### config.mk
export PLATFORM = ihp-sg13g2
export DESIGN_NAME = mem_access_ctrl
export DESIGN_NICKNAME = d
export VERILOG_FILES = /design/src/rtl/mem_access_ctrl.sv
export SDC_FILE = /design/constraint.sdc
export NUM_CORES = 1
export LEC_CHECK = 0
export BUFFER_PORTS_ARGS = -buffer_cell sg13g2_buf_2
export CAP_MARGIN = 5
export CORE_MARGIN = 30
export CORE_UTILIZATION = 58
export DETAILED_ROUTE_END_ITERATION = 8
export GPL_ROUTABILITY_DRIVEN = 0
export GPL_TIMING_DRIVEN = 0
export PLACE_DENSITY = 0.95
export SLEW_MARGIN = 20
export SYNTH_ARGS = -nofsm -noshare
export SYNTH_HDL_FRONTEND = slang
export SYNTH_SLANG_ARGS = --single-unit
### constraint.sdc
create_clock -name clk -period 5 [get_ports clk]
set_input_delay 0.75 -clock clk [delete_from_list [all_inputs] [get_ports clk]]
set_output_delay 0.75 -clock clk [all_outputs]
set_load 0.03 [all_outputs]
### src/rtl/mem_access_ctrl.sv
// Load/store sequencer between the IorD address mux and a word-wide synchronous memory.
// Handles word/half/byte accesses, read-modify-write for sub-word stores, and alignment faults.
//
// state      | meaning
// -----------+----------------------------------------------------------------
// S_IDLE     | waiting for req; all request fields sampled here
// S_RD_WAIT  | memory read in flight; down-counter runs to terminal count 0
// S_WR_WORD  | full-word write strobe on the memory port
// S_MERGE_WR | merged sub-word write strobe on the memory port
// S_FINISH   | done pulse (with misaligned for a fault), then back to idle
module mem_access_ctrl #(
  parameter int MEM_LATENCY = 1
) (
  input  logic        clk,
  input  logic        reset,
  input  logic        req,
  input  logic        op_write,
  input  logic [1:0]  size,
  input  logic        sign_ext,
  input  logic [31:0] addr,
  input  logic [31:0] wdata,
  output logic        busy,
  output logic        done,
  output logic        misaligned,
  output logic [31:0] rdata,
  output logic [31:0] mem_addr,
  output logic        mem_wr,
  output logic [31:0] mem_wdata,
  input  logic [31:0] mem_rdata
);

  typedef enum logic [2:0] {
    S_IDLE,
    S_RD_WAIT,
    S_WR_WORD,
    S_MERGE_WR,
    S_FINISH
  } state_t;

  localparam logic [1:0] SZ_WORD = 2'b00;
  localparam logic [1:0] SZ_HALF = 2'b01;
  localparam logic [1:0] SZ_BYTE = 2'b10;
  localparam logic [2:0] LAT     = 3'(MEM_LATENCY);

  state_t      state;
  logic [2:0]  cnt;
  logic        op_wr_q;
  logic [1:0]  size_q;
  logic        sext_q;
  logic [1:0]  off_q;
  logic [15:0] wdata_q;
  logic        fault_q;

  logic [1:0]  size_n;
  logic        fault_n;
  logic [7:0]  lane_b;
  logic [15:0] lane_h;
  logic [31:0] load_val;
  logic [31:0] merge_val;

  // Size 11 behaves exactly like a word access, so it is folded to word at the door.
  always_comb begin
    size_n  = (size == 2'b11) ? SZ_WORD : size;
    fault_n = ((size_n == SZ_WORD) && (addr[1:0] != 2'b00)) ||
              ((size_n == SZ_HALF) && addr[0]);
  end

  always_comb begin
    lane_b    = mem_rdata[{off_q, 3'b000} +: 8];
    lane_h    = off_q[1] ? mem_rdata[31:16] : mem_rdata[15:0];
    load_val  = mem_rdata;
    merge_val = mem_rdata;
    case (size_q)
      SZ_HALF: begin
        load_val = {{16{sext_q & lane_h[15]}}, lane_h};
        merge_val[{off_q[1], 4'b0000} +: 16] = wdata_q;
      end
      SZ_BYTE: begin
        load_val = {{24{sext_q & lane_b[7]}}, lane_b};
        merge_val[{off_q, 3'b000} +: 8] = wdata_q[7:0];
      end
      default: ;
    endcase
  end

  always_ff @(posedge clk or posedge reset) begin
    if (reset) begin
      state      <= S_IDLE;
      cnt        <= '0;
      op_wr_q    <= 1'b0;
      size_q     <= SZ_WORD;
      sext_q     <= 1'b0;
      off_q      <= 2'b00;
      wdata_q    <= '0;
      fault_q    <= 1'b0;
      busy       <= 1'b0;
      done       <= 1'b0;
      misaligned <= 1'b0;
      rdata      <= '0;
      mem_addr   <= '0;
      mem_wr     <= 1'b0;
      mem_wdata  <= '0;
    end else begin
      case (state)
        S_IDLE: begin
          if (req) begin
            busy    <= 1'b1;
            op_wr_q <= op_write;
            size_q  <= size_n;
            sext_q  <= sign_ext;
            off_q   <= addr[1:0];
            wdata_q <= wdata[15:0];
            if (fault_n) begin
              fault_q <= 1'b1;
              state   <= S_FINISH;
            end else begin
              mem_addr <= {addr[31:2], 2'b00};
              if (op_write && (size_n == SZ_WORD)) begin
                mem_wr    <= 1'b1;
                mem_wdata <= wdata;
                state     <= S_WR_WORD;
              end else begin
                cnt   <= LAT;
                state <= S_RD_WAIT;
              end
            end
          end
        end
        S_RD_WAIT: begin
          if (cnt == 3'd0) begin
            if (op_wr_q) begin
              mem_wr    <= 1'b1;
              mem_wdata <= merge_val;
              state     <= S_MERGE_WR;
            end else begin
              rdata <= load_val;
              done  <= 1'b1;
              state <= S_FINISH;
            end
          end else begin
            cnt <= cnt - 3'd1;
          end
        end
        S_WR_WORD, S_MERGE_WR: begin
          mem_wr <= 1'b0;
          done   <= 1'b1;
          state  <= S_FINISH;
        end
        S_FINISH: begin
          // A fault enters here straight from idle, so it spends one cycle before pulsing done.
          if (!done) begin
            done       <= 1'b1;
            misaligned <= fault_q;
          end else begin
            done       <= 1'b0;
            misaligned <= 1'b0;
            fault_q    <= 1'b0;
            busy       <= 1'b0;
            state      <= S_IDLE;
          end
        end
        default: state <= S_IDLE;
      endcase
    end
  end

endmodule

### ihp-sg13g2_excerpts/config.mk
# Excerpt of ihp-sg13g2/config.mk
# A value set with ?= is a default, which the design's own settings replace.
export DONT_USE_CELLS += \
sg13g2_lgcp_1 \
sg13g2_sighold \
sg13g2_slgcp_1 \
sg13g2_dfrbp_2
export MIN_ROUTING_LAYER    ?= Metal2
export MAX_ROUTING_LAYER    ?= Metal5
### ihp-sg13g2_excerpts/tech.lef
# Excerpt of ihp-sg13g2/lef/sg13g2_tech.lef
LAYER Metal2
  TYPE ROUTING ;
  DIRECTION VERTICAL ;
  PITCH 0.48 ;
  WIDTH 0.20 ;
END Metal2
LAYER Metal3
  TYPE ROUTING ;
  DIRECTION HORIZONTAL ;
  PITCH 0.42 ;
  WIDTH 0.20 ;
END Metal3
LAYER Metal4
  TYPE ROUTING ;
  DIRECTION VERTICAL ;
  PITCH 0.48 ;
  WIDTH 0.20 ;
END Metal4
LAYER Metal5
  TYPE ROUTING ;
  DIRECTION HORIZONTAL ;
  PITCH 0.42 ;
  WIDTH 0.20 ;
END Metal5
# Excerpt of ihp-sg13g2/lef/sg13g2_stdcell.lef
SITE CoreSite
  CLASS CORE ;
  SIZE 0.48 BY 3.78 ;
END CoreSite
### ihp-sg13g2_excerpts/setRC.tcl
# Excerpt of ihp-sg13g2/setRC.tcl
# Resistance in kohm and capacitance in pF, per um of wire. Final timing uses extracted values instead.
set_layer_rc -layer Metal2 -resistance 2.53519E-03 -capacitance 1.69121E-04
set_layer_rc -layer Metal3 -resistance 1.54329E-03 -capacitance 1.82832E-04
set_layer_rc -layer Metal4 -resistance 6.31424E-04 -capacitance 1.66454E-04
set_layer_rc -layer Metal5 -resistance 6.84051E-04 -capacitance 8.57431E-05
set_wire_rc -signal -resistance 2.07259E-03 -capacitance 1.73072E-04
set_wire_rc -clock -resistance 2.48603E-03 -capacitance 1.44812E-04
### ihp-sg13g2_excerpts/cells.lib
/* Excerpt of the cell library that the flow read, with its values unchanged. It holds, for a
   selection of cell families, the type with the most total area after synthesis of the first run.
   Some cells of the worst setup path after layout of the first run are included. Delay tables are
   given for some arcs of that path. Other cells, attributes and tables are omitted. */
/* ihp-sg13g2/lib/sg13g2_stdcell_typ_1p20V_25C.lib */
library (sg13g2_stdcell_typ_1p20V_25C) {
  delay_model : table_lookup;
  capacitive_load_unit (1,pf);
  leakage_power_unit : "1pW";
  time_unit : "1ns";
  voltage_unit : "1V";
  input_threshold_pct_fall : 50;
  input_threshold_pct_rise : 50;
  nom_temperature : 25;
  nom_voltage : 1.2;
  output_threshold_pct_fall : 50;
  output_threshold_pct_rise : 50;
  slew_lower_threshold_pct_fall : 20;
  slew_lower_threshold_pct_rise : 20;
  slew_upper_threshold_pct_fall : 80;
  slew_upper_threshold_pct_rise : 80;
  operating_conditions (sg13g2_stdcell_typ_1p20V_25C) {
    process : 1;
    temperature : 25;
    voltage : 1.2;
  }
  lu_table_template (TIMING_DELAY_7x7ds1) {
    variable_1 : input_net_transition;
    variable_2 : total_output_net_capacitance;
  }
  cell (sg13g2_a221oi_1) {
    area : 14.5152;
    cell_leakage_power : 157.856;
    pin (Y) {
      direction : "output";
      function : "!((A1*A2)+(B1*B2)+C1)";
      max_capacitance : 0.3;
    }
    pin (A1) {
      direction : "input";
      capacitance : 0.00296655;
    }
    pin (A2) {
      direction : "input";
      capacitance : 0.00300247;
    }
    pin (B1) {
      direction : "input";
      capacitance : 0.00292453;
    }
    pin (B2) {
      direction : "input";
      capacitance : 0.00302059;
    }
    pin (C1) {
      direction : "input";
      capacitance : 0.0028559;
    }
  }
  cell (sg13g2_buf_1) {
    area : 7.2576;
    pin (X) {
      direction : "output";
      function : "A";
      max_capacitance : 0.3;
      timing () {
        related_pin : "A";
        timing_sense : positive_unate;
        timing_type : combinational;
        cell_fall (TIMING_DELAY_7x7ds1) {
          index_1 ("0.0186, 0.0966, 0.174, 0.3294, 0.6408, 1.263, 2.5074");
          index_2 ("0.001, 0.0234, 0.039, 0.0648, 0.108, 0.18, 0.3");
          values ( \
            "0.0526983, 0.107891, 0.142774, 0.200168, 0.296146, 0.455843, 0.722237", \
            "0.0854813, 0.142136, 0.177085, 0.234525, 0.330515, 0.491617, 0.756459", \
            "0.105421, 0.163464, 0.198522, 0.256115, 0.352066, 0.511884, 0.778005", \
            "0.132725, 0.194589, 0.229552, 0.287209, 0.383192, 0.54323, 0.809102", \
            "0.16867, 0.237272, 0.27227, 0.32979, 0.425438, 0.585066, 0.851331", \
            "0.212305, 0.292907, 0.329177, 0.387075, 0.482603, 0.641712, 0.908017", \
            "0.262584, 0.362418, 0.402889, 0.463657, 0.559591, 0.719389, 0.985341" \
          );
        }
      }
    }
    pin (A) {
      direction : "input";
      capacitance : 0.00226339;
    }
  }
  cell (sg13g2_dfrbpq_1) {
    area : 48.9888;
    cell_leakage_power : 510.516;
    pin (Q) {
      direction : "output";
      function : "IQ";
      max_capacitance : 0.3;
      timing () {
        related_pin : "CLK";
        timing_sense : non_unate;
        timing_type : rising_edge;
        cell_fall (TIMING_DELAY_7x7ds1) {
          index_1 ("0.0186, 0.0966, 0.174, 0.3294, 0.6408, 1.263, 2.5074");
          index_2 ("0.001, 0.0234, 0.039, 0.0648, 0.108, 0.18, 0.3");
          values ( \
            "0.154285, 0.209118, 0.243731, 0.300859, 0.396453, 0.555453, 0.820278", \
            "0.191894, 0.246853, 0.281603, 0.338701, 0.434144, 0.593605, 0.857955", \
            "0.217177, 0.272107, 0.306819, 0.363899, 0.459339, 0.618299, 0.883161", \
            "0.253708, 0.308658, 0.343414, 0.400468, 0.495945, 0.654813, 0.919667", \
            "0.304544, 0.359502, 0.394272, 0.451322, 0.546755, 0.705678, 0.97054", \
            "0.373717, 0.428682, 0.463415, 0.520528, 0.615938, 0.774976, 1.03977", \
            "0.460282, 0.51517, 0.549932, 0.607023, 0.702482, 0.861511, 1.12629" \
          );
        }
      }
    }
    pin (CLK) {
      direction : "input";
      capacitance : 0.00276968;
    }
    pin (D) {
      direction : "input";
      capacitance : 0.00141962;
    }
    pin (RESET_B) {
      direction : "input";
      capacitance : 0.00508666;
    }
    ff (IQ,IQN) {
      clear : "RESET_B'";
      clocked_on : "CLK";
      next_state : "D";
    }
  }
  cell (sg13g2_mux2_1) {
    area : 18.144;
    cell_leakage_power : 246.339;
    pin (X) {
      direction : "output";
      function : "(!S*A0)+(S*A1)";
      max_capacitance : 0.3;
    }
    pin (A0) {
      direction : "input";
      capacitance : 0.00278055;
    }
    pin (A1) {
      direction : "input";
      capacitance : 0.00288461;
    }
    pin (S) {
      direction : "input";
      capacitance : 0.00505031;
    }
  }
  cell (sg13g2_o21ai_1) {
    area : 9.072;
    cell_leakage_power : 126.64;
    pin (Y) {
      direction : "output";
      function : "!((A1+A2)*B1)";
      max_capacitance : 0.3;
    }
    pin (A1) {
      direction : "input";
      capacitance : 0.00337155;
    }
    pin (A2) {
      direction : "input";
      capacitance : 0.0033406;
    }
    pin (B1) {
      direction : "input";
      capacitance : 0.00320963;
    }
  }
}
# After elaboration in Yosys (flattened, before gate mapping)
# Index checks and enable logic that the tools add are counted.
# classes
bitwise,4
n_reduce_logical,23
shifts,5
n_eq_ne,18
addsub,3
muxes,41
# ops
cell,n
$pmux 32 s2,3
$mux 32,5
$bwmux 32,2
$shift 16x7->32 const A,1
$shift 8x7->32 const A,1
$shiftx 16x7->32,1
$shiftx 32x6->8,1
$shiftx 8x7->32,1
$mux 3,9
$ne 2x2->1 const B,10
$reduce_and 3->1,6
$mux 16,1
$neg 5->7,2
$mux 1,13
$pmux 3 s4,1
$reduce_and 6->1,2
$eq 3x2->1 const B,2
$logic_not 3->1,2
$pmux 1 s3,2
$pmux 3 s2,1
$reduce_bool 2->1,3
$reduce_bool 3->1,2
$reduce_and 5->1,1
$eq 2x1->1 const B,2
13 further kinds,20
# totals
out_inout_bits,100
input_bits,103
wordCells,109
register_bits,127

# Longest topological paths before layout
# Gate-level depths: netlist of the first run.
# logic_depth
word_depth,8
mapped_depth,9
ltp_nobuf,5

# Worst setup path before layout of the first run
# OpenSTA, ideal clock, no wires.
# synth_path
path_kind,input port to flip-flop
start,input port addr[1]
end,register mem_wdata[31]
n_path_buf,2
required_time_ps,4878
arrival_time_ps,1525
slack_ps,3353
stages,6
setup_time_ps,122
cell_sequence,nor3_1 > nand4_1 > a221oi_1 > buf_4 > buf_8 > mux2_1
# synth_via
elab_chain_cells,5
# synth_rtl
element,line_no,text
start: declaration,20,"input logic [31:0] addr,"
$reduce_bool 2->1,64,fault_n = ((size_n == SZ_WORD) && (addr[1:0] != 2'b00)) ||
$logic_and 1x1->1,64,
$logic_or 1x1->1,64,
$ne 2x2->1 (no source line),--,
$reduce_and 6->1 (no source line),--,
end signal: assignment,120,mem_wdata <= wdata;
end signal: assignment,133,mem_wdata <= merge_val;
end: declaration,28,"output logic [31:0] mem_wdata,"
# No other way between the ends.
# A chain may end at the register's enable or synchronous reset.

# Worst setup path in the final report of the first run
# layout_path
start,register state[0]
end,register mem_wdata[3]
# layout_via
elab_chain_cells,3
elab_cells_between_ends,10
cone_classes,eq/ne: 6; mux: 1; reduce/logical: 3
# layout_rtl
element,line_no,text
start: declaration,45,state_t state;
start signal: assignment,88,state <= S_IDLE;
start signal: assignment,115,state <= S_FINISH;
start signal: assignment,121,state <= S_WR_WORD;
$eq 3x1->1 or $logic_not 3->1 (tied branches),104,case (state)
$ne 2x2->1 (no source line) or $reduce_bool 2->1 (tied branches),--,
$reduce_and 6->1 (no source line),--,
# Parallel ways exist; a longest one is shown, timed or not.

# The excerpt's cells in the synthesized netlist of the first run
# synth_cell_usage
lib_cell,n,area_um2
dfrbpq_1,127,6221.6
mux2_1,61,1106.8
o21ai_1,90,816.5
a221oi_1,33,479.0
buf_1,36,261.3
other types (26),344,3194.0
all cells,691,12079.1

# Slew, load and delay along the final worst setup path of the first run
# Loads are pin plus wire capacitance. Wire resistance can move a delay away from a plain table lookup.
# layout_launch
path_kind,flip-flop to flip-flop
launch_clk_at_ns,0.3611
# layout_arcs
lib_cell,pins,edge_in_out,input_wire_delay_ns,in_slew_ns,fanout,load_pF,cell_delay_ns,out_arrival_ns
dfrbpq_1,CLK -> Q,rise -> fall,0.0000,0.0225,1,0.0045,0.1648,0.5259
buf_4,A -> X,fall -> fall,0.0000,0.0239,3,0.0117,0.0724,0.5983
buf_1,A -> X,fall -> fall,0.0001,0.0239,8,0.0394,0.1457,0.7441
nor2_2,A -> Y,fall -> rise,0.0006,0.1268,2,0.0069,0.0881,0.8328
buf_1,A -> X,rise -> rise,0.0000,0.0598,8,0.0367,0.1701,1.0029
nand4_1,C -> Y,rise -> fall,0.0005,0.1549,1,0.0052,0.1538,1.1572
a221oi_1,B1 -> Y,fall -> rise,0.0000,0.1016,2,0.0150,0.2513,1.4086
buf_4,A -> X,rise -> rise,0.0003,0.2467,3,0.0217,0.1808,1.5896
buf_1,A -> X,rise -> rise,0.0003,0.0475,8,0.0674,0.2500,1.8399
buf_8,A -> X,rise -> rise,0.0005,0.2780,3,0.0250,0.1522,1.9926
buf_1,A -> X,rise -> rise,0.0001,0.0374,8,0.0486,0.1935,2.1863
o21ai_1,B1 -> Y,rise -> fall,0.0008,0.2028,1,0.0059,0.0964,2.2835
o21ai_1,A2 -> Y,fall -> rise,0.0001,0.0739,1,0.0051,0.1093,2.3929
# layout_capture
arrival_time_ns,2.3929
required_time_ns,5.2294
slack_ns,2.8364

==> results_tabular.tex, run 1 <==
\begin{tabular}{lr}
\hline
Metric & Value \\
\hline
\multicolumn{2}{l}{\textbf{Clocking}} \\
\quad Post-CTS Resized & 0 \\
\quad Clock insertion delay at the later pin of the skew report & roughly 0.37 ns \\
\quad Number of buffers between clock root and the deepest sink & 3 \\
\quad TritonCTS buffer count & about 50 \\
\quad CTS H-Tree Depth & 5 \\
\quad Hold Buf Count CTS & 0 \\
\quad Setup fix buffers added after clock tree synthesis & 0 \\
\quad CTS tree & built \\
\quad Worst-path clk slew & 0.02 ns \\
\quad Total clock sinks & 127 \\
\quad CTS Root Cell & sg13g2\_buf\_8 \\
\multicolumn{2}{l}{\textbf{STA}} \\
\quad TNS Setup & 0 ns \\
\quad Pins over their fanout limit & 1 \\
\quad Hold Fails Final Rpt & 0 \\
\quad Final critical path time including I/O delays and setup & 2.16 ns \\
\quad Normalized max-slew margin & 0.850 \\
\quad Top achievable clock speed & about 0.46 GHz \\
\quad Setup skew after layout & between 0.01 and 0.015 ns \\
\quad Slew at the pin with the worst max-slew slack & 0.375 ns \\
\quad Final setup violation count & 0 \\
\quad RSZ-0062 raised after global routing & no \\
\quad Worst hold slack & roughly 0.29 ns \\
\quad Count of final max-slew check failures & 0 \\
\quad Post-route fraction of the period consumed by the critical path & 0.433 \\
\multicolumn{2}{l}{\textbf{Logic synthesis}} \\
\quad Number of distinct standard cells referenced by the synthesized netlist & 31 \\
\quad Mapped Cells & a little under 700 \\
\quad Post-synth top area share & 0.515 \\
\quad Mapped Area & about 12000 um2 \\
\quad Sequential-to-total area share from yosys stat & 0.515 \\
\quad Most common cell in the synthesized netlist & sg13g2\_dfrbpq\_1 \\
\quad Fraction of synthesized cell area in xor and xnor cells & 0.00240 \\
\quad FF+latch count, synth & about 130 \\
\quad Ranking of synthesized cells by instance count & sg13g2\_dfrbpq\_1 (127), sg13g2\_o21ai\_1 (90), sg13g2\_mux2\_1 (61), sg13g2\_nand2\_1 (60), sg13g2\_nand2b\_1 (45) \\
\quad Dominant synthesized flop cell & sg13g2\_dfrbpq\_1 \\
\quad Compound-gate portion of the synthesized area & 0.160 \\
\quad Combinational family with the most area after synthesis & compound AO/OA/AOI/OAI gates \\
\quad Mean instance size in the synthesized netlist & approximately 17 um2 \\
\quad Cell taking the most area after synthesis & sg13g2\_dfrbpq\_1 \\
\quad Total number of yosys warnings & 1 \\
\quad Mux share of post-synthesis cell area & 0.104 \\
\quad Cells taking the most area after synthesis & sg13g2\_dfrbpq\_1 (52\%), sg13g2\_mux2\_1 (9.2\%), sg13g2\_o21ai\_1 (6.8\%) \\
\quad Simple logic cell fraction of the synthesized area & 0.159 \\
\multicolumn{2}{l}{\textbf{Global route}} \\
\quad Global-route wire length before repair & around 55000 um \\
\quad Overall Global Routing Usage & 0.119 \\
\quad Pin count of the biggest net entering global routing & 17 \\
\quad Gr ovfl total & 0 \\
\quad Antenna violations before repair & 0 \\
\quad Via count of the first global-routing pass & around 7000 \\
\multicolumn{2}{l}{\textbf{Run status}} \\
\quad Run status & finished, violations left \\
\quad Violated checks & max-fanout violations \\
\multicolumn{2}{l}{\textbf{Floorplan}} \\
\quad Area of the die & 41700 um2 \\
\quad Die H & between 200 and 250 um \\
\quad Starting Density & 0.584 \\
\quad Core region area & $\sim$21000 um2 \\
\quad Cell row count & 38 \\
\quad Horiz. Die Dim & 204 um \\
\quad Tapcells & 0 \\
\quad Number of ports placed on the die boundary & 203 \\
\multicolumn{2}{l}{\textbf{Critical path}} \\
\quad Kind of critical path & reg -> reg \\
\quad Worst Setup End Kind & flop \\
\quad Type of origin of the critical path & flop \\
\quad Origin of the critical flop-to-flop path & state[0]\$\_DFFE\_PP0P\_ \\
\quad Top fanout value on the critical path & 8 \\
\quad Crit path arrival time & between 2 and 2.5 ns \\
\quad CP startpoint & state[0]\$\_DFFE\_PP0P\_ \\
\quad Required time at the endpoint of the critical path & $\sim$5.2 ns \\
\multicolumn{2}{l}{\textbf{Detailed routing}} \\
\quad WL Metal4 & about 3600 um \\
\quad Number of vias in the routed layout & approximately 7000 \\
\quad Detailed-route DRC error count & 0 \\
\quad Pre-Repair DR Iteration Count & 5 \\
\quad Antenna-violating nets left & 0 \\
\quad Highest metal layer used by the detailed router & Metal5 \\
\quad Routed WL & slightly below 40000 um \\
\quad Average vias per placed instance & about 6.9 \\
\quad Length of routed Metal3 wiring & $\sim$17000 um \\
\quad Sum of routed wire segments on Metal2 & around 18000 um \\
\quad Routed len/inst & around 38 um \\
\quad Number of violations reported at the end of detailed-routing iteration 0 & between 700 and 800 \\
\multicolumn{2}{l}{\textbf{Layout}} \\
\quad Fraction of layout instances using a drive strength above 1 & 0.271 \\
\quad P\&R area growth vs syn & 31.8\% \\
\quad Inserted Diodes & 0 \\
\quad Count of nets after finishing & about 1100 \\
\multicolumn{2}{l}{\textbf{Pwr}} \\
\quad Power density cells & 355 nW/um2 \\
\quad Reported leakage power & 448 nW \\
\quad Worst VDD drop & 5.68 mV \\
\multicolumn{2}{l}{\textbf{Placement}} \\
\quad Number of buffer cells added on primary ports & 200 \\
\quad HPWL Detailed & 29400 um \\
\multicolumn{2}{l}{\textbf{Min path}} \\
\quad Path category of the worst min-delay check & reg -> reg \\
\quad Hold path startpoint & rdata[1]\$\_DFFE\_PP0P\_ \\
\multicolumn{2}{l}{\textbf{Run}} \\
\quad Reported max-cap violation count & 0 \\
\hline
\end{tabular}
==> report_power, final <==
group          switching (mW)  internal, mW
logic                    1.28         0.780
clock network           0.390         0.947
registers               0.211          2.05
==> sequential cells by signal, indices dropped and copies added, names as in the netlist <==
name	flops
mem_wr	1
mem_wdata	32
state	3
busy	1
sext_q	1
op_wr_q	1
fault_q	1
rdata	32
size_q	2
done	1
off_q	2
cnt	3
misaligned	1
mem_addr	30
wdata_q	16
==> critical path, stage by stage (launching register included) <==
cell             delay (ns)
sg13g2_dfrbpq_1        0.16
sg13g2_buf_4           0.07
sg13g2_buf_1           0.15
sg13g2_nor2_2          0.09
sg13g2_buf_1           0.17
sg13g2_nand4_1         0.15
sg13g2_a221oi_1        0.25
sg13g2_buf_4           0.18
sg13g2_buf_1           0.25
sg13g2_buf_8           0.15
sg13g2_buf_1           0.19
sg13g2_o21ai_1         0.10
sg13g2_o21ai_1         0.11
==> final timing paths <==
kind	endpoint	slack, ns	cells past startpoint
worst max-delay path	mem_wdata[3]$_DFFE_PP0P_	2.84	12
worst min register to register	rdata[1]$_DFFE_PP0P_	0.29	2
min in group asynchronous	mem_addr[29]$_DFFE_PP0P_	0.93	4
worst max register to register	mem_wdata[3]$_DFFE_PP0P_	2.84	12
worst min-delay path	rdata[1]$_DFFE_PP0P_	0.29	2
max in group asynchronous	mem_wdata[16]$_DFFE_PP0P_	3.49	7
==> kinds of logic (layout without fill, tap and decap cells) <==
| family | after synthesis | count (layout) |
|---|---|---|
| and+or+nand+nor | 221 | 221 |
| AOI/OAI and AO/OA | 183 | 183 |
| DFF | 127 | 127 |
| buffers and inverters | 92 | 412 |
| muxes | 65 | 65 |
| xor gates and xnor gates | 2 | 2 |
| other | 1 | 2 |
==> per-layer routing <==
metal	track usage	up-vias
Metal3	0.187	553
Metal2	0.293	3246
Metal5	0	-
Metal1	-	3203
Metal4	0.0105	29
==> cell usage in the layout, fill, tap and decap left out, types with 4 or more instances in the layout <==
| cell | count |
|---|---|
| sg13g2_o21ai_1 | 90 |
| sg13g2_buf_1 | 106 |
| sg13g2_buf_4 | 5 |
| sg13g2_nor3_1 | 6 |
| sg13g2_a21oi_1 | 21 |
| sg13g2_nand2_1 | 60 |
| sg13g2_mux4_1 | 4 |
| sg13g2_and2_1 | 16 |
| sg13g2_dfrbpq_1 | 127 |
| sg13g2_inv_1 | 36 |
| sg13g2_nor2_1 | 27 |
| sg13g2_a21o_1 | 7 |
| sg13g2_nand2b_1 | 45 |
| sg13g2_nand3_1 | 30 |
| sg13g2_a22oi_1 | 30 |
| sg13g2_mux2_1 | 61 |
| sg13g2_buf_16 | 16 |
| sg13g2_buf_8 | 36 |
| sg13g2_and4_1 | 8 |
| sg13g2_nor2b_1 | 13 |
| sg13g2_buf_2 | 213 |
| sg13g2_or2_1 | 5 |
| sg13g2_a221oi_1 | 33 |
==> layout make-up <==
cell class	count	area [um2]
Fill cell	776	4760
Sequential cell	127	6220
Timing Repair Buffer	270	2320
Clock inverter	1	5.44
Multi-Input combinational cell	471	5140
Tie cell	2	14.5
Inverter	35	191
Buffer	57	523
Clock buffer	49	1500
==> stage by stage <==
| stage | setup WS [ns] | utilization | std cells | cell area [um2] | total power [mW] |
|---|---|---|---|---|---|
| after floorplan | 1.87 | - | 692 | 12100 | 3.47 |
| after global placement | 1.12 | 0.672 | 892 | 13900 | 4.07 |
| after detailed placement | 2.60 | 0.697 | 962 | 14400 | 4.23 |
| after CTS | 2.89 | 0.770 | 1012 | 15900 | 5.62 |
| after global routing | 2.69 | 0.770 | 1012 | 15900 | 5.85 |
| final | 2.84 | 0.770 | 1012 | 15900 | 5.66 |
Power figures use the tool's default switching activity.
==> inputs of run 2 (changes only) <==
- CORE_UTILIZATION: 58 -> 48
- PLACE_DENSITY: 0.95 -> 0.85
- clock period: 5 -> 1.8 ns (I/O delays scaled with it)
==> run 2 against run 1 <==
  * The flow still finishes with violations (max-fanout violations)
  * Wire length shrank 4.0%
  * Sequential share of layout area is 0.20 points lower
  * Utilization fell by 12 points
  * Hold slack worse by 0.19 ns
  * Total power rose to 2.8 times the previous value
  * Clock skew is 0.0051 ns lower
  * Die area grew 15%
  * Final cell count is 0.49% higher
  * Via count down 4.0%
  * Flip-flop and latch count stayed put
  * Critical endpoint is now mem_wdata[5]$_DFFE_PP0P_
  * Largest power group unchanged
  * Highest routed layer unchanged
==> results_tabular.tex, run 2 (synthesis gave the netlist of run 1 again) <==
\begin{tabular}{lr}
\hline
Metric & Value \\
\hline
\multicolumn{2}{l}{\textbf{STA}} \\
\quad Pins over their fanout limit & 1 (unchanged) \\
\quad Post-route fraction of the period consumed by the critical path & 0.948 (+0.515) \\
\quad Final critical path time including I/O delays and setup & 1.71 ns (-0.458 ns) \\
\quad Top achievable clock speed & 0.586 GHz (+27\%) \\
\quad Slew at the pin with the worst max-slew slack & 0.367 ns (-0.00849 ns) \\
\quad RSZ-0062 raised after global routing & no \\
\quad Final setup violation count & 0 (unchanged) \\
\quad Hold Fails Final Rpt & 0 (unchanged) \\
\quad Normalized max-slew margin & 0.854 (+0.00339) \\
\quad Setup skew after layout & 0.00788 ns (-0.00507 ns) \\
\quad Count of final max-slew check failures & 0 (unchanged) \\
\multicolumn{2}{l}{\textbf{Clocking}} \\
\quad CTS H-Tree Depth & 5 (unchanged) \\
\quad CTS tree & built \\
\quad Hold Buf Count CTS & 0 (unchanged) \\
\quad TritonCTS buffer count & 49 (unchanged) \\
\quad Clock insertion delay at the later pin of the skew report & 0.37 ns (about the same) \\
\quad Number of buffers between clock root and the deepest sink & 3 (unchanged) \\
\quad Worst-path clk slew & 0.03 ns (about the same) \\
\quad CTS Root Cell & sg13g2\_buf\_8 \\
\quad Total clock sinks & 127 (unchanged) \\
\multicolumn{2}{l}{\textbf{Floorplan}} \\
\quad Area of the die & 47800 um2 (+15\%) \\
\quad Die H & 219 um (+7.0\%) \\
\quad Cell row count & 41 (+7.9\%) \\
\quad Horiz. Die Dim & 219 um (+7.0\%) \\
\quad Tapcells & 0 (unchanged) \\
\quad Number of ports placed on the die boundary & 203 (unchanged) \\
\quad Starting Density & 0.492 (-0.0919) \\
\quad Core region area & 24500 um2 (+19\%) \\
\multicolumn{2}{l}{\textbf{Pwr}} \\
\quad Sequential share of power & 0.401 (+0.002) \\
\quad Reported leakage power & 671 nW (+50\%) \\
\quad Logic pwr share & 0.362 (-0.003) \\
\quad Power density cells & 973 nW/um2 (+170\%) \\
\quad Switching fraction of total power & 0.325 (-0.00842) \\
\quad Cell internal pwr & 10.5 mW (+180\%) \\
\quad Worst VDD drop & 13.6 mV (+140\%) \\
\quad NetSw & 5.05 mW (+170\%) \\
\quad Total power of the final layout & 15.6 mW (+180\%) \\
\quad Clock power share & 0.237 (about the same) \\
\multicolumn{2}{l}{\textbf{Detailed routing}} \\
\quad Detailed-route DRC error count & 0 (unchanged) \\
\quad Number of vias in the routed layout & 6748 (-4.0\%) \\
\quad Length of routed Metal3 wiring & 17000 um (+0.78\%) \\
\quad Routed len/inst & 36.5 um (-4.5\%) \\
\quad Number of violations reported at the end of detailed-routing iteration 0 & 576 (-22\%) \\
\quad Routed WL & 37200 um (-4.0\%) \\
\quad Highest metal layer used by the detailed router & Metal5 \\
\quad WL Metal4 & 2380 um (-34\%) \\
\quad Pre-Repair DR Iteration Count & 5 (unchanged) \\
\quad Antenna-violating nets left & 0 (unchanged) \\
\quad Sum of routed wire segments on Metal2 & 17600 um (-2.6\%) \\
\quad Average vias per placed instance & 6.64 (-4.5\%) \\
\multicolumn{2}{l}{\textbf{Critical path}} \\
\quad Max incr delay on CP & 0.28 ns (+0.03 ns) \\
\quad Cell family contributing the most delay on the critical path & buffers and inverters \\
\quad Critical path, cell by cell & buf\_4 -> buf\_2 -> or2\_1 -> o21ai\_1 -> buf\_2 -> buf\_1 -> buf\_1 -> buf\_1 -> a221oi\_1 -> o21ai\_1 \\
\quad Top fanout value on the critical path & 8 (unchanged) \\
\quad Worst Setup End Kind & flop \\
\quad Buf+Inv Stages, Crit Path & 6 (-1) \\
\quad Most common cell on crit path & sg13g2\_buf\_1 \\
\quad Kind of critical path & reg -> reg \\
\quad Type of origin of the critical path & flop \\
\quad CP max stage cell & sg13g2\_a221oi\_1 \\
\quad Crit path arrival time & 1.95 ns (-0.44 ns) \\
\quad Required time at the endpoint of the critical path & 2.04 ns (-3.19 ns) \\
\multicolumn{2}{l}{\textbf{Layout}} \\
\quad Post-layout util & 0.652 (-0.118) \\
\quad Footprint of the multi-input gates & 5140 um2 (about the same) \\
\quad Commonest non-fill, non-tap cells in the layout & sg13g2\_buf\_2 (222), sg13g2\_dfrbpq\_1 (127), sg13g2\_buf\_1 (99) \\
\quad Number of filler cells placed in the layout & 1172 (+51\%) \\
\quad Leading cell type in the layout, fill and taps excluded & sg13g2\_buf\_2 \\
\quad Largest registers & mem\_wdata x32, rdata x32, mem\_addr x30 \\
\quad Inserted Diodes & 0 (unchanged) \\
\quad Fraction of layout instances using a drive strength above 1 & 0.283 (+0.0124) \\
\quad P\&R area growth vs syn & 32.4\% \\
\quad Count of nets after finishing & 1121 (+0.45\%) \\
\quad Sequential cell area in the final layout & 6220 um2 (unchanged) \\
\multicolumn{2}{l}{\textbf{Placement}} \\
\quad HPWL Detailed & 29800 um (+1.3\%) \\
\quad Number of buffer cells added on primary ports & 200 (unchanged) \\
\multicolumn{2}{l}{\textbf{Run status}} \\
\quad Violated checks & max-fanout violations \\
\quad Run status & finished, violations left \\
\multicolumn{2}{l}{\textbf{Global route}} \\
\quad Global-route wire length before repair & 53900 um (-2.6\%) \\
\quad Antenna violations before repair & 0 (unchanged) \\
\quad Via count of the first global-routing pass & 6739 (-3.1\%) \\
\quad Overall Global Routing Usage & 0.101 (-0.0185) \\
\quad Pin count of the biggest net entering global routing & 17 (unchanged) \\
\quad Gr ovfl total & 0 (unchanged) \\
\multicolumn{2}{l}{\textbf{Min path}} \\
\quad Path category of the worst min-delay check & in -> reg \\
\multicolumn{2}{l}{\textbf{Run}} \\
\quad Reported max-cap violation count & 0 (unchanged) \\
\hline
\end{tabular}
[run 2: changes by cell type in the layout (fill, tap and decap cells not counted)]
cell            delta
sg13g2_nand2_2     +1
sg13g2_nand2_1     -1
sg13g2_buf_4       +3
sg13g2_buf_2       +9
sg13g2_inv_1       -1
sg13g2_buf_1       -7
sg13g2_inv_2       +1
[run 2: layout make-up]
class,count,share of cell area
Buffer,57,0.0327
Sequential cell,127,0.389
Inverter,35,0.0120
Timing Repair Buffer,275,0.150
Clock buffer,49,0.0940
Tie cell,2,0.000907
Clock inverter,1,0.000340
Multi-Input combinational cell,471,0.321
[run 2: final timing paths]
check                                startpoint                       end  slack, ns  depth (start not counted)
max                        off_q[0]$_DFFE_PP0P_  mem_wdata[5]$_DFFE_PP0P_       0.09                         10
min                                     addr[3]   mem_addr[3]$_DFFE_PP0P_       0.09                          2
max reg2reg                off_q[0]$_DFFE_PP0P_  mem_wdata[5]$_DFFE_PP0P_       0.09                         10
min reg2reg                rdata[2]$_DFFE_PP0P_      rdata[2]$_DFFE_PP0P_       0.28                          2
max in group asynchronous                 reset   mem_addr[4]$_DFFE_PP0P_       0.68                          7
min in group asynchronous                 reset    wdata_q[8]$_DFFE_PP0P_       0.41                          4
[run 2: worst register-to-register path: stages (launching register included)]
cell,delay (ns)
sg13g2_dfrbpq_1,0.17
sg13g2_buf_4,0.11
sg13g2_buf_2,0.16
sg13g2_or2_1,0.15
sg13g2_o21ai_1,0.07
sg13g2_buf_2,0.11
sg13g2_buf_1,0.15
sg13g2_buf_1,0.13
sg13g2_buf_1,0.16
sg13g2_a221oi_1,0.28
sg13g2_o21ai_1,0.11
[run 2: power groups by stage]
stage	Sequential, mW	Combinational, mW	Clock (mW)
6_report	6.24	5.63	3.69
5_1_grt	6.33	6.05	3.86
4_1_cts	6.23	5.58	3.71
2_1_floorplan	7.07	2.55	0
3_5_place_dp	6.23	5.52	0
3_3_place_gp	6.21	5.15	0
[run 2: routing by layer]
| layer | global-route usage | vias to the layer above |
|---|---|---|
| Metal5 | 0 | - |
| Metal4 | 0.00200 | 26 |
| Metal3 | 0.167 | 395 |
| Metal2 | 0.243 | 3113 |
| Metal1 | - | 3214 |
[run 2: stage by stage]
step                      setup WS, ns  TNS (ns)  cell area (um2)  hold WS (ns)  std cells
final                           0.0941         0            16000        0.0948       1017
after global routing           0.00275         0            16000        0.0684       1017
after CTS                      0.00943         0            16000        0.0672       1016
after detailed placement        -0.276     -5.66            14400         0.275        963
after global placement          -0.286    -29.87            13900         0.273        892
after floorplan                  0.210         0            12100         0.278        692
[run 2: timing repair]
action | 4_1_cts | 5_1_grt
resized for setup | 9 | 6
pin swaps | 1 | 1
hold endpoints to repair | 0 | 0
endpoints found under the setup margin | 37 | 45
setup buffers | 3 | 1
==> inputs of run 3 (changes only) <==
- CORE_UTILIZATION: 48 -> 40
- HOLD_SLACK_MARGIN: default -> 0.1
- PLACE_DENSITY: 0.85 -> 0.74
==> run 3 against run 2 <==
  * The flow still finishes with violations (max-fanout violations)
  * Setup slack got worse by 0.028 ns
  * Hold slack better by 0.016 ns
  * Combinational power increased by 2%
  * Wire length grew 6.7%
  * Cell area rose by 5.9%
  * Global-route usage down 0.69 points
  * Final cell count grew 5.5%
  * Clock power about the same
  * Clock-buffer cell count did not move
  * Via count is 2.3% higher
  * Fmax fell by 1.6%
==> results_tabular.tex, run 3 (synthesis gave the netlist of run 1 again) <==
\begin{tabular}{lr}
\hline
Metric & Value \\
\hline
\multicolumn{2}{l}{\textbf{Clocking}} \\
\quad CTS Root Cell & sg13g2\_buf\_8 \\
\quad CTS tree & built \\
\quad TritonCTS buffer count & 49 (unchanged) \\
\quad Total clock sinks & 127 (unchanged) \\
\quad CTS H-Tree Depth & 5 (unchanged) \\
\quad Clock insertion delay at the later pin of the skew report & 0.37 ns (about the same) \\
\quad Number of buffers between clock root and the deepest sink & 3 (unchanged) \\
\quad Worst-path clk slew & 0.02 ns (about the same) \\
\multicolumn{2}{l}{\textbf{Placement}} \\
\quad Dpl cell area & 14400 um2 (unchanged) \\
\quad Total placed cells including tap cells & 963 (unchanged) \\
\quad HPWL Detailed & 30400 um (+2.2\%) \\
\quad Number of buffer cells added on primary ports & 200 (unchanged) \\
\quad Placement Setup Slack & -0.284 ns (-0.00752 ns) \\
\multicolumn{2}{l}{\textbf{Layout}} \\
\quad Count of nets after finishing & 1177 (+5.0\%) \\
\quad Final non-filler cell total & 1073 (+5.5\%) \\
\quad Number of filler cells placed in the layout & 1539 (+31\%) \\
\quad Inserted Diodes & 0 (unchanged) \\
\quad Finished layout cell area & 16900 um2 (+5.9\%) \\
\quad Fraction of layout instances using a drive strength above 1 & 0.271 (-0.0120) \\
\quad Commonest non-fill, non-tap cells in the layout & sg13g2\_buf\_2 (223), sg13g2\_dfrbpq\_1 (127), sg13g2\_buf\_1 (95) \\
\quad P\&R area growth vs syn & 40.3\% \\
\quad Leading cell type in the layout, fill and taps excluded & sg13g2\_buf\_2 \\
\quad Largest registers & mem\_wdata x32, rdata x32, mem\_addr x30 \\
\quad Post-layout util & 0.575 (-0.0767) \\
\multicolumn{2}{l}{\textbf{Pwr}} \\
\quad Total power of the final layout & 15.7 mW (+0.89\%) \\
\quad Reported leakage power & 928 nW (+38\%) \\
\quad Worst VDD drop & 14.3 mV (+5.1\%) \\
\quad Power density cells & 926 nW/um2 (-4.8\%) \\
\multicolumn{2}{l}{\textbf{Global route}} \\
\quad Overall Global Routing Usage & 0.0941 (-0.00687) \\
\quad Global-route wire length before repair & 56300 um (+4.6\%) \\
\quad Gr ovfl total & 0 (unchanged) \\
\quad Via count of the first global-routing pass & 7020 (+4.2\%) \\
\quad Antenna violations before repair & 0 (unchanged) \\
\quad Pin count of the biggest net entering global routing & 17 (unchanged) \\
\multicolumn{2}{l}{\textbf{Detailed routing}} \\
\quad Number of vias in the routed layout & 6904 (+2.3\%) \\
\quad Pre-Repair DR Iteration Count & 5 (unchanged) \\
\quad Sum of routed wire segments on Metal2 & 18800 um (+6.9\%) \\
\quad Number of violations reported at the end of detailed-routing iteration 0 & 511 (-11\%) \\
\quad Routed len/inst & 36.9 um (+1.1\%) \\
\quad WL Metal4 & 2370 um (about the same) \\
\quad Length of routed Metal3 wiring & 18300 um (+7.9\%) \\
\quad Average vias per placed instance & 6.43 (-3.0\%) \\
\quad Detailed-route DRC error count & 0 (unchanged) \\
\quad Routed WL & 39600 um (+6.7\%) \\
\quad Antenna-violating nets left & 0 (unchanged) \\
\multicolumn{2}{l}{\textbf{Run status}} \\
\quad Violated checks & max-fanout violations \\
\quad Run status & finished, violations left \\
\multicolumn{2}{l}{\textbf{STA}} \\
\quad Worst hold slack & 0.111 ns (+0.0162 ns) \\
\quad Count of final max-slew check failures & 0 (unchanged) \\
\quad TNS Setup & 0 ns (unchanged) \\
\quad Hold Fails Final Rpt & 0 (unchanged) \\
\quad Final setup violation count & 0 (unchanged) \\
\quad Slew at the pin with the worst max-slew slack & 0.363 ns (-0.00318 ns) \\
\quad Normalized max-slew margin & 0.855 (+0.00127) \\
\quad Pins over their fanout limit & 1 (unchanged) \\
\quad Top achievable clock speed & 0.577 GHz (-1.6\%) \\
\quad Setup skew after layout & 0.00913 ns (+0.00126 ns) \\
\quad Final critical path time including I/O delays and setup & 1.73 ns (+0.0281 ns) \\
\quad Post-route fraction of the period consumed by the critical path & 0.963 (+0.0156) \\
\quad Slack of the critical path & 0.0660 ns (-0.0281 ns) \\
\multicolumn{2}{l}{\textbf{Floorplan}} \\
\quad Area of the die & 54700 um2 (+14\%) \\
\quad Horiz. Die Dim & 234 um (+6.9\%) \\
\quad Die H & 234 um (+6.9\%) \\
\quad Cell row count & 45 (+9.8\%) \\
\quad Tapcells & 0 (unchanged) \\
\quad Core region area & 29500 um2 (+20\%) \\
\quad Number of ports placed on the die boundary & 203 (unchanged) \\
\quad Starting Density & 0.410 (-0.0822) \\
\multicolumn{2}{l}{\textbf{Critical path}} \\
\quad Crit path arrival time & 1.97 ns (+0.02 ns) \\
\quad Critical path, cell by cell & buf\_4 -> buf\_2 -> or2\_1 -> o21ai\_1 -> buf\_2 -> buf\_1 -> nand2\_1 -> a221oi\_1 -> o21ai\_1 \\
\quad CP max stage cell & sg13g2\_a221oi\_1 \\
\quad Top fanout value on the critical path & 8 (unchanged) \\
\quad Required time at the endpoint of the critical path & 2.04 ns (about the same) \\
\quad Kind of critical path & reg -> reg \\
\quad Type of origin of the critical path & flop \\
\quad Worst Setup End Kind & flop \\
\quad Max incr delay on CP & 0.32 ns (+0.04 ns) \\
\multicolumn{2}{l}{\textbf{Min path}} \\
\quad Path category of the worst min-delay check & in -> reg \\
\multicolumn{2}{l}{\textbf{Run}} \\
\quad Reported max-cap violation count & 0 (unchanged) \\
\hline
\end{tabular}
[run 3: cell count changes in the layout (fill, tap and decap cells not counted)]
cell                  before  now
sg13g2_dlygate4sd3_1       0   57
sg13g2_buf_1              99   95
sg13g2_buf_2             222  223
sg13g2_buf_4               8    9
sg13g2_buf_8              36   37
[run 3: repair_timing]
| item | 4_1_cts | 5_1_grt |
|---|---|---|
| hold buffers | 56 | 1 |
| setup buffers | 2 | 1 |
| pin swaps | 1 | 2 |
| setup endpoints to repair | 36 | 50 |
| endpoints found under the hold margin | 56 | 1 |
| resized for setup | 6 | 15 |
[run 3: critical path: cells and delay by family (launching register included)]
family / cells / cell delay (ns)
AO/OA/AOI/OAI: 3 / 0.55
buffers and inverters: 4 / 0.53
AND/OR/NAND/NOR: 2 / 0.36
flip-flops: 1 / 0.17
[run 3: where the power goes]
| group | switching [mW] | total, mW | internal, mW |
|---|---|---|---|
| clock network | 1.08 | 3.71 | 2.63 |
| logic | 3.48 | 5.76 | 2.28 |
| registers | 0.550 | 6.23 | 5.68 |
[run 3: worst paths after layout]
kind,start,endpoint,slack (ns),depth (start not counted)
min,mem_rdata[31],rdata[31]$_DFFE_PP0P_,0.11,3
max in group asynchronous,reset,mem_addr[5]$_DFFE_PP0P_,0.67,6
max reg2reg,off_q[0]$_DFFE_PP0P_,mem_wdata[4]$_DFFE_PP0P_,0.07,9
min in group asynchronous,reset,wdata_q[6]$_DFFE_PP0P_,0.51,4
max,off_q[0]$_DFFE_PP0P_,mem_wdata[4]$_DFFE_PP0P_,0.07,9
min reg2reg,rdata[1]$_DFFE_PP0P_,rdata[1]$_DFFE_PP0P_,0.28,2
[run 3: layout make-up]
class                           count  area [um2]  area share
Timing Repair Buffer              331        3350       0.197
Tie cell                            2        14.5    0.000856
Sequential cell                   127        6220       0.367
Inverter                           35         192      0.0113
Multi-Input combinational cell    471        5140       0.303
Clock inverter                      1        5.44    0.000321
Buffer                             57         523      0.0308
Clock buffer                       49        1500      0.0887
[run 3: layer usage]
layer / share of wire / vias to the layer above / GRT usage
Metal1: - / 3317 / -
Metal2: 0.47 / 3210 / 0.224
Metal3: 0.46 / 347 / 0.157
Metal4: 0.060 / 30 / 0.00216
Metal5: 0.0034 / - / 0.0000633
